`config.mk`:
```
export PLATFORM = asap7
export DESIGN_NAME = nes_controller_port
export DESIGN_NICKNAME = d
export VERILOG_FILES = /design/src/rtl/nes_controller_port.sv
export SDC_FILE = /design/constraint.sdc
export NUM_CORES = 1
export LEC_CHECK = 0
export BUFFER_PORTS_ARGS = -buffer_cell BUFx2_ASAP7_75t_R
export CAP_MARGIN = 20
export CORE_ASPECT_RATIO = 1.2
export CORE_UTILIZATION = 52
export CORNER = TC
export CTS_BUF_LIST = BUFx4_ASAP7_75t_R BUFx8_ASAP7_75t_R
export DETAILED_ROUTE_END_ITERATION = 12
export PLACE_DENSITY = 0.75
export SKIP_CTS_REPAIR_TIMING = 1
export SYNTH_ARGS = -nofsm -noshare
export SYNTH_HDL_FRONTEND = slang
export SYNTH_SLANG_ARGS = --single-unit
```
`constraint.sdc`:
```
# times in ps, capacitances in fF
create_clock -name clock -period 200 [get_ports clock]
set_clock_uncertainty 15 [all_clocks]
set_input_delay 30 -clock clock [delete_from_list [all_inputs] [get_ports clock]]
set_output_delay 30 -clock clock [all_outputs]
set_load 1 [all_outputs]
```
`src/rtl/nes_controller_port.sv`:
```
// NES standard-controller port responder: two 4021-style shift registers that are
// loaded while OUT0 is high and advance one bit on each $4016/$4017 read strobe release.
module nes_controller_port #(
    parameter logic [2:0] OPEN_BUS    = 3'b010,
    parameter int         SYNC_STAGES = 2
) (
    input  logic       clock,
    input  logic       nreset,
    input  logic       naddr4016r,
    input  logic       naddr4017r,
    input  logic [2:0] addr4016w,
    input  logic [7:0] pad1_buttons,
    input  logic [7:0] pad2_buttons,
    output logic [7:0] data_out,
    output logic       data_oe,
    output logic [3:0] pad1_count,
    output logic [3:0] pad2_count
);

    localparam logic [3:0] COUNT_MAX = 4'd8;

    logic       out0;
    logic       unused_write_bits;
    logic [7:0] pad_in   [2];
    logic       strobe_n [2];
    logic       ser      [2];
    logic [3:0] count    [2];

    assign out0              = addr4016w[0];
    assign unused_write_bits = ^addr4016w[2:1];

    assign pad_in[0]   = pad1_buttons;
    assign pad_in[1]   = pad2_buttons;
    assign strobe_n[0] = naddr4016r;
    assign strobe_n[1] = naddr4017r;

    genvar gi;
    generate
        for (gi = 0; gi < 2; gi++) begin : g_port
            logic [7:0] sync_reg [SYNC_STAGES];
            logic [7:0] synced;
            logic [7:0] shift_reg;
            logic [7:0] shift_next;
            logic [3:0] count_reg;
            logic [3:0] count_next;
            logic       prev_reg;
            logic       strobe_release;

            // Button synchronizer: raw pad pins are asynchronous to the CPU clock.
            always_ff @(posedge clock) begin
                if (!nreset) begin
                    for (int i = 0; i < SYNC_STAGES; i++) begin
                        sync_reg[i] <= 8'h00;
                    end
                end else begin
                    sync_reg[0] <= pad_in[gi];
                    for (int i = 1; i < SYNC_STAGES; i++) begin
                        sync_reg[i] <= sync_reg[i-1];
                    end
                end
            end

            assign synced = sync_reg[SYNC_STAGES-1];

            // Shift only on the low-to-high edge of the read strobe, so a long read shifts once.
            assign strobe_release = !prev_reg && strobe_n[gi];

            always_comb begin
                shift_next = shift_reg;
                count_next = count_reg;
                if (out0) begin
                    shift_next = synced;
                    count_next = 4'd0;
                end else if (strobe_release) begin
                    shift_next = {1'b1, shift_reg[7:1]};
                    count_next = (count_reg >= COUNT_MAX) ? COUNT_MAX : count_reg + 4'd1;
                end
            end

            always_ff @(posedge clock) begin
                if (!nreset) begin
                    shift_reg <= 8'h00;
                    count_reg <= 4'd0;
                    prev_reg  <= 1'b1;
                end else begin
                    shift_reg <= shift_next;
                    count_reg <= count_next;
                    prev_reg  <= strobe_n[gi];
                end
            end

            // While OUT0 is high the 4021 is transparent: the A button appears directly.
            assign ser[gi]   = out0 ? synced[0] : shift_reg[0];
            assign count[gi] = count_reg;
        end
    endgenerate

    assign pad1_count = count[0];
    assign pad2_count = count[1];

    // Port 1 wins if both strobes are low; the upper bits mimic open-bus $40.
    always_comb begin
        data_out = 8'h00;
        data_oe  = 1'b0;
        if (!naddr4016r) begin
            data_out = {OPEN_BUS, 4'b0000, ser[0]};
            data_oe  = 1'b1;
        end else if (!naddr4017r) begin
            data_out = {OPEN_BUS, 4'b0000, ser[1]};
            data_oe  = 1'b1;
        end
    end

endmodule

```
[After elaboration in Yosys (flattened, before gate mapping)]
Memory sizes are Yosys's and may differ from the RTL's.
Cells that the tools add are included.
Storage, ports and cells
  register bits after elaboration: 26
  latch bits: 0
  RAM bits: 32
  memory bits (read-only): 0
  memories kept: 2
Memory list
  g_port[0].sync_reg: words 2, bits a word 8, rd ports 2, clocked after Yosys merged registers in 0, wr ports 2, RTL line 40  | logic [7:0] sync_reg [SYNC_STAGES];
  g_port[1].sync_reg: words 2, bits a word 8, rd ports 2, clocked after Yosys merged registers in 0, wr ports 2, RTL line 40
Operators by class
  $add $sub $neg: 2
  $mul: 0
  divide/modulo/power cells: 0
  order comparisons: 2
  equality and inequality tests: 0
  shifts and indexed selects: 0
  mux-type cells: 18
  bitwise operators: 5
  reductions and logical operators: 7
Operators with widths (count)
  2-to-1 mux 8 bit: 8
  2-to-1 mux 7 bit: 2
  adder 4 x 1 -> 4 bit (second input constant): 2
  >= comparator 4 bit (second input constant): 2
  2-to-1 mux 4 bit: 2
  2-to-1 mux 1 bit: 6
  bitwise OR 1 bit: 4
  nonzero test 2 bit: 2
  logical AND 1 bit: 2
  zero test 1 bit: 2
  OR reduction 2 bit: 1
  inverter 1 bit: 1

[Logic depth before layout (Yosys ltp)]
Gate-level depths: netlist of run 1.
  depth in word-level cells: 4
  depth in mapped cells: 5
  depth with buffers taken out: 3

[Worst setup path after synthesis of run 1]
OpenSTA, ideal clock, no wires.
  path kind: register to register
  from: reg g_port[0].prev_reg
  to: reg g_port[0].shift_reg[2]
  setup time: 5.7 ps
  arrival time: 174.6 ps
  slack: 4.7 ps
  stages on the path, launching flop included: 5
  clock period less this slack: 195.3 ps
  cell sequence: DFFHQNx1 > AO21x2 > BUFx6f > OA211x2 > OA21x2
On the way
  longest elaborated chain between the ends: 3
RTL lines
  start: declaration: RTL line 46  | logic prev_reg;
  start signal: assignment: RTL line 88  | prev_reg <= strobe_n[gi];
  zero test 1 bit: RTL line 66  | assign strobe_release = !prev_reg && strobe_n[gi];
  logical AND 1 bit: RTL line 66
  nonzero test 2 bit (no line)
  end signal: assignment: RTL line 86  | shift_reg <= shift_next;
  end: declaration: RTL line 42  | logic [7:0] shift_reg;
No other way between the ends.
A chain may end at the register's enable or synchronous reset.

[Worst setup path after layout of run 1]
  from: reg g_port[1].shift_reg[0]
  to: out data_out[0]
On the way
  longest elaborated chain between the ends: 3
RTL lines
  start: declaration: RTL line 42
  start signal: assignment: RTL line 86
  2-to-1 mux 1 bit: RTL line 93  | assign ser[gi] = out0 ? synced[0] : shift_reg[0];
  2-to-1 mux 7 bit: RTL line 108  | end else if (!naddr4017r) begin
  2-to-1 mux 7 bit: RTL line 105  | if (!naddr4016r) begin
  end: declaration: RTL line 14  | output logic [7:0] data_out,
No other way between the ends.

==> impl_results.md, run 1 <==
* Global Route Usage Sum at under 10%
* RSZ-0062 raised after global routing: true
* Clk pin slew, worst setup/hold paths at slightly above 20 ps
* Arrival time worst endpoint at between 200 and 250 ps
* Routability congestion estimate at between 0.5 and 0.6
* Clock sink count at 58
* Via Count at about 2.1k
* DP Cell Count at 347
* Worst slew pin tran at between 50 and 60 ps
* MaxCap Viol Count at 0
* M2 usage in global routing at 11.9%
* Cells after Synth at ~250
* Post-Route WL at roughly 470 µm
* Share of cells above drive strength 1 at between 50 and 60%
* CP peak stage delay at roughly 57 ps
* Hold path depth at 3
* Pwr/cell area at approximately 16000 mW/mm²
* Levels on crit path at 4
* Die height at between 10 and 15 µm
* Wl on M2 at 193 µm
* Vias per cell at just over 5
* Syn. warnings at 1
* Peak supply drop at 3.76 mV
* WL/cell at 1.13 µm
* CP delay by family, top: compound AO/OA/AOI/OAI gates
* Top Ports at 40
* Flop pwr share at a little over half
* Clock buffer depth at 2
* GRT busiest layer: M2
* Worst EP required at 155 ps
* Fin. max-slew vios at 0
* Filler cells at 331
* Crit path buf inv count at 2
* Final setup TNS at -63.8 ps
* CP Capture Type: output port
* Worst min path class: input port to register
* Final worst slack at -54.7 ps
* Core ar. at approximately 63 µm²
* Total CTS buffers at 9
* Detailed-route DRC error count at 0
* Setup-failing EPs final at 4
* Die ar. at 100 µm²
* Multi-input logic area at 12.9 µm²
* Slew headroom at 81.4%
* Die span in x at 9.31 µm
* GRT M4 Usage at slightly above 3%
* Vias in the first global route at between 1.5k and 2k
* Largest net degree at the start of global routing at 26
* Dpl hpwl at 308 µm
* Failing checks: negative setup slack
* Diodes inserted at 0
* Final cycle utilization of the critical path at 127%
* Comb pwr share at 11.8%
* Final Hold Viols at 0
* Reg2Reg Depth at 3
* Sw Pwr at 0.165 mW
* Synthesis-to-layout area growth at 27.8%
* Synth Register Bits at 58
* CP max-delay cell: DFFHQNx1
* Dominant cell type by area after synthesis: DFFHQNx1
* Root Driver: BUFx4
* CTS tree: built
* Initial Utilization at a little over half
* Sequential area share after synthesis at 50.8%
* Clock latency at the later pin of the worst-skew pair at between 50 and 60 ps
* Number of nets in the finished design at approximately 370
* Clk pwr share at a little over a third
* Switching Share at between 20% and 30%
* CTS H-tree lvls at 3
* Top-area cell type share of the netlist area at 50.8%
* Crit-path max FO at 2
* Syn Area/Cell at approximately 0.13 µm²
* Status: finished with violations
* Max Freq at 3.93 GHz
* Antenna Violating Nets Remaining at 0
* Row count at 32
* Critical Path Start Type: register
* Synthesized cell area at 33.3 µm²
* Number of flip-flops under the largest register name at 32
* Non-filler cells in the finished layout at just over 400
* M3 global-route usage at 10.3%
* First-pass GRT wire length at about 730 µm
* DR iter-0 viols at 23
* Grt total ovfl at 0
* R2R Setup Slk at ~5.3 ps
* Crit-path cells: INVx1, OA211x2, AO32x1, BUFx3
* Internal at 0.518 mW
* DR WL M3 at ~220 µm
* Final worst path period need at around 250 ps
* Buffers on Ports at 31
* Critical path class: register to output port
* Drt pass-1 iters at 3
* Synth cell types at 18
* Leak at 39.0 nW
* Area contributors post-synth: DFFHQNx1, AND2x2, OA211x2
* Reg area at between 15 and 20 µm²
* M4 WL at between 30 and 40 µm
-- through the flow --
stage          setup WS [ps]  area, µm²  util, %  hold slack [ps]  power, mW
2_1_floorplan           4.68       33.5        -             20.5      0.431
3_3_place_gp           -2.55       37.2     59.5             37.6      0.442
3_5_place_dp           -2.30       37.2     59.5             37.7      0.443
4_1_cts                -58.6       38.7     62.0            -29.3      0.673
5_1_grt                -59.0       42.6     68.1             3.34      0.702
6_report               -54.7       42.6     68.1             4.29      0.683
-- worst paths after layout --
path	to	startpoint
min reg2reg	g_port[1].sync_reg[0][14]	g_port[1].sync_reg[0][6]
max	data_out[0]	g_port[1].shift_reg[0]
max reg2reg	g_port[0].shift_reg[5]	g_port[0].prev_reg
min	g_port[1].prev_reg	nreset
-- power by group through the flow --
stage          clock network (mW)  logic (mW)  registers [mW]
6_report                    0.239      0.0805           0.363
5_1_grt                     0.253      0.0850           0.364
4_1_cts                     0.242      0.0670           0.364
3_5_place_dp                    0      0.0669           0.376
3_3_place_gp                    0      0.0659           0.376
2_1_floorplan                   0      0.0548           0.376
-- metal layers --
| metal | part of all wire [%] | up-vias |
|---|---|---|
| M4 | 7.5 | 13 |
| M6 | 0 | 0 |
| M2 | 42 | 1086 |
| M7 | 0 | - |
| M5 | 3.2 | 0 |
| M3 | 47 | 71 |
| M1 | - | 957 |
-- synth_stat cells --
master    number
TIELOx1        1
OA31x2         2
NAND2x1       20
OR3x1          2
OA211x2       19
BUFx2         14
BUFx3          1
AND2x2        41
DFFHQNx1      58
OA21x2        20
AO21x1         2
INVx1         44
AND3x1         2
AO21x2         2
BUFx6f         3
AO32x1         1
NOR2x1        16
AND4x1         6
-- cell type report --
class	count	area share, %
flip-flops and latches	58	39.7
multi-input cells	133	30.3
repair buffers	90	16.8
inverters	44	4.62
well taps	64	4.38
clock buffers	11	2.81
clock inverters	5	0.822
tie cells	6	0.616
-- cells by family (layout without fill, tap and decap cells) --
| kind of cell | Yosys count | after routing | synth area share, % |
|---|---|---|---|
| other | 1 | 6 | 0.131 |
| DFF | 58 | 58 | 50.8 |
| buffers and inverters | 62 | 150 | 10.4 |
| and+or+nand+nor | 87 | 87 | 23.1 |
| AOI/OAI and AO/OA | 46 | 46 | 15.6 |
-- cell usage in the layout (no fill, tap or decap), types with 2 or more instances in the layout --
cell type / netlist / routed
INVx2: 0 / 6
NAND2x1: 20 / 20
BUFx3: 1 / 30
OR3x1: 2 / 2
INVx4: 0 / 2
DFFHQNx1: 58 / 58
OA211x2: 19 / 19
OA21x2: 20 / 20
AND4x1: 6 / 6
AND2x2: 41 / 41
OA31x2: 2 / 2
NOR2x1: 16 / 16
AO21x1: 2 / 2
INVx1: 44 / 41
BUFx2: 14 / 58
TIELOx1: 1 / 6
BUFx4: 0 / 10
AND3x1: 2 / 2
AO21x2: 2 / 2
BUFx6f: 3 / 2
-- tightest hold or removal path: cells and delay by family --
family | cells | cell delay [ps]
buffers and inverters | 2 | 49
AND/OR/NAND/NOR | 1 | 12
Note: power is estimated with default switching activity, not from simulation.
==> inputs of run 2 (changes only) <==
Settings changed: ABC_AREA from default to 1, GPL_ROUTABILITY_DRIVEN from default to 0.
==> impl_results.md, run 2 <==
* Worst min path class: input port to register
* Synth cell types at 18
* Switching Share at roughly a quarter
* Fin. max-slew vios at 0
* Clock buffer depth at 2
* Area contributors post-synth: DFFHQNx1, NOR2x1, AOI21x1
* Die ar. at 105 µm²
* CTS H-tree lvls at 3
* Final worst path period need at 228 ps
* Pwr/cell area at 15500 mW/mm²
* MaxCap Viol Count at 0
* Grt total ovfl at 0
* Share of cells above drive strength 1 at about two fifths
* Die span in x at 9.52 µm
* Initial Utilization at about 53%
* Top Ports at 40
* Cells after Synth at between 200 and 300
* Tot Pwr at around 0.70 mW
* Status: finished with violations
* Vias in the first global route at 1948
* Critical path class: register to output port
* Top-area cell type share of the netlist area at between 40% and 50%
* M4 WL at around 43 µm
* Worst slew pin tran at between 50 and 60 ps
* Wl on M2 at about 180 µm
* Post-Route WL at between 400 and 500 µm
* Commonest cells after routing, fill and taps aside: NOR2x1, DFFHQNx1, BUFx2, BUFx3, INVx1
* Crit-path max FO at 2
* Worst slack, placed at -1.01 ps
* Sequential area share after synthesis at between 40 and 50%
* CTS tree: built
* Comb pwr share at between 10% and 20%
* Synth Register Bits at 58
* Syn Area/Cell at approximately 0.14 µm²
* Arrival time worst endpoint at around 180 ps
* Setup-failing EPs final at 6
* Drt pass-1 iters at 3
* Commonest cells in the netlist: NOR2x1, DFFHQNx1, INVx1, AOI21x1, AND2x2
* DR WL M3 at between 200 and 250 µm
* DR iter-0 viols at 20
* Final cycle utilization of the critical path at 114%
* Clock latency at the later pin of the worst-skew pair at approximately 61 ps
* Flop pwr share at roughly 52%
* RSZ-0062 raised after global routing: true
* Clock sink count at 58
* Root Driver: BUFx4
* Slew headroom at 81.8%
* Final Hold Viols at 0
* Syn. warnings at 1
* Detailed-route DRC error count at 0
* Clk pin slew, worst setup/hold paths at approximately 20 ps
* Predominant post-synthesis flop cell: DFFHQNx1
* Dominant cell type by area after synthesis: DFFHQNx1
* Most frequent cell after synthesis: NOR2x1
* Largest net degree at the start of global routing at 19
* Antenna Violating Nets Remaining at 0
* Number of flip-flops under the largest register name at 32
* Dpl hpwl at ~310 µm
* Total CTS buffers at 9
* Critical Path Start Type: register
* Core ar. at about 66 µm²
* Via Count at about 2.1k
* Most common cell after layout, fill and taps aside: NOR2x1
* CP Capture Type: output port
* Synthesis-to-layout area growth at 28.3%
* Number of nets in the finished design at roughly 370
* Max Freq at 4.38 GHz
* Leak at 37.2 nW
* Final worst slack at -28.2 ps
* Share of synthesized registers carrying an async set or reset at 0%
* Diodes inserted at 0
* Buffers on Ports at 31
* Row count at 33
* Sw Pwr at 0.184 mW
* Clk pwr share at around a third
* Synthesized cell area at 35.3 µm²
* Peak supply drop at about 4 mV
* First-pass GRT wire length at around 760 µm
* WL/cell at between 1 and 1.5 µm
* Internal at 0.518 mW
* Die height at about 11 µm
* Vias per cell at a little over 5
* Global Route Usage Sum at under 10%
* Worst EP required at around 160 ps
* Failing checks: negative setup slack
==> run 2: stage by stage <==
stage / setup TNS (ps) / std cells / hold WS (ps) / utilization [%] / instance area (µm²)
floorplan: 0 / 259 / 21.0 / - / 35.5
finish: -52.3 / 420 / 4.80 / 68.2 / 45.3
detailed placement: -1.01 / 353 / 33.5 / 59.7 / 39.7
global route: -109 / 420 / 0.935 / 68.2 / 45.3
CTS: -166 / 369 / -30.3 / 62.1 / 41.2
global placement: -2.17 / 353 / 33.3 / 59.7 / 39.7
==> run 2: final cells by class <==
type                            instances  area (µm²)
Clock buffer                           11        1.20
Clock inverter                          5       0.350
Fill cell                             338        21.1
Inverter                               29        1.34
Multi-Input combinational cell        149        15.4
Sequential cell                        58        16.9
Tap cell                               66        1.92
Tie cell                                6       0.262
Timing Repair Buffer                   96        7.90
==> run 2: critical path: stages (launching register included) <==
cell,delay (ps)
DFFHQNx1,59
NOR2x1,18
OAI21x1,15
OAI21x1,11
BUFx3,19
==> run 2: power by group through the flow <==
stage                     clock (mW)  sequential [mW]  combinational (mW)
after CTS                      0.243            0.368              0.0793
after global routing           0.256            0.368              0.0992
final                          0.240            0.368              0.0937
after detailed placement           0            0.381              0.0791
after floorplan                    0            0.380              0.0646
after global placement             0            0.381              0.0783
==> run 2: path summary, 6_finish.rpt <==
kind                            depth (start not counted)                   endpoint  slack, ps                startpoint
worst min-delay path                                    4   g_port[1].sync_reg[0][2]          5           pad2_buttons[2]
worst max-delay path                                    4                data_out[0]        -28    g_port[1].shift_reg[0]
worst min register to register                          1  g_port[0].sync_reg[0][13]         31  g_port[0].sync_reg[0][5]
worst max register to register                          5     g_port[1].shift_reg[6]         20        g_port[1].prev_reg
==> run 2: per-layer routing <==
| layer | GRT usage (%) | share of wire (%) |
|---|---|---|
| M6 | 0 | 0 |
| M7 | 0 | 0 |
| M2 | 11.0 | 37 |
| M5 | 3.68 | 4.6 |
| M3 | 10.7 | 49 |
| M4 | 3.01 | 9.0 |
==> run 2: logic make-up after synthesis <==
logic type             after synthesis  share of synthesized area (%)
AO/OA/AOI/OAI                       35                           11.3
flip-flops                          58                           47.9
XOR/XNOR                             2                          0.908
AND/OR/NAND/NOR                    112                           31.4
buffers and inverters               46                           8.34
other                                1                          0.124
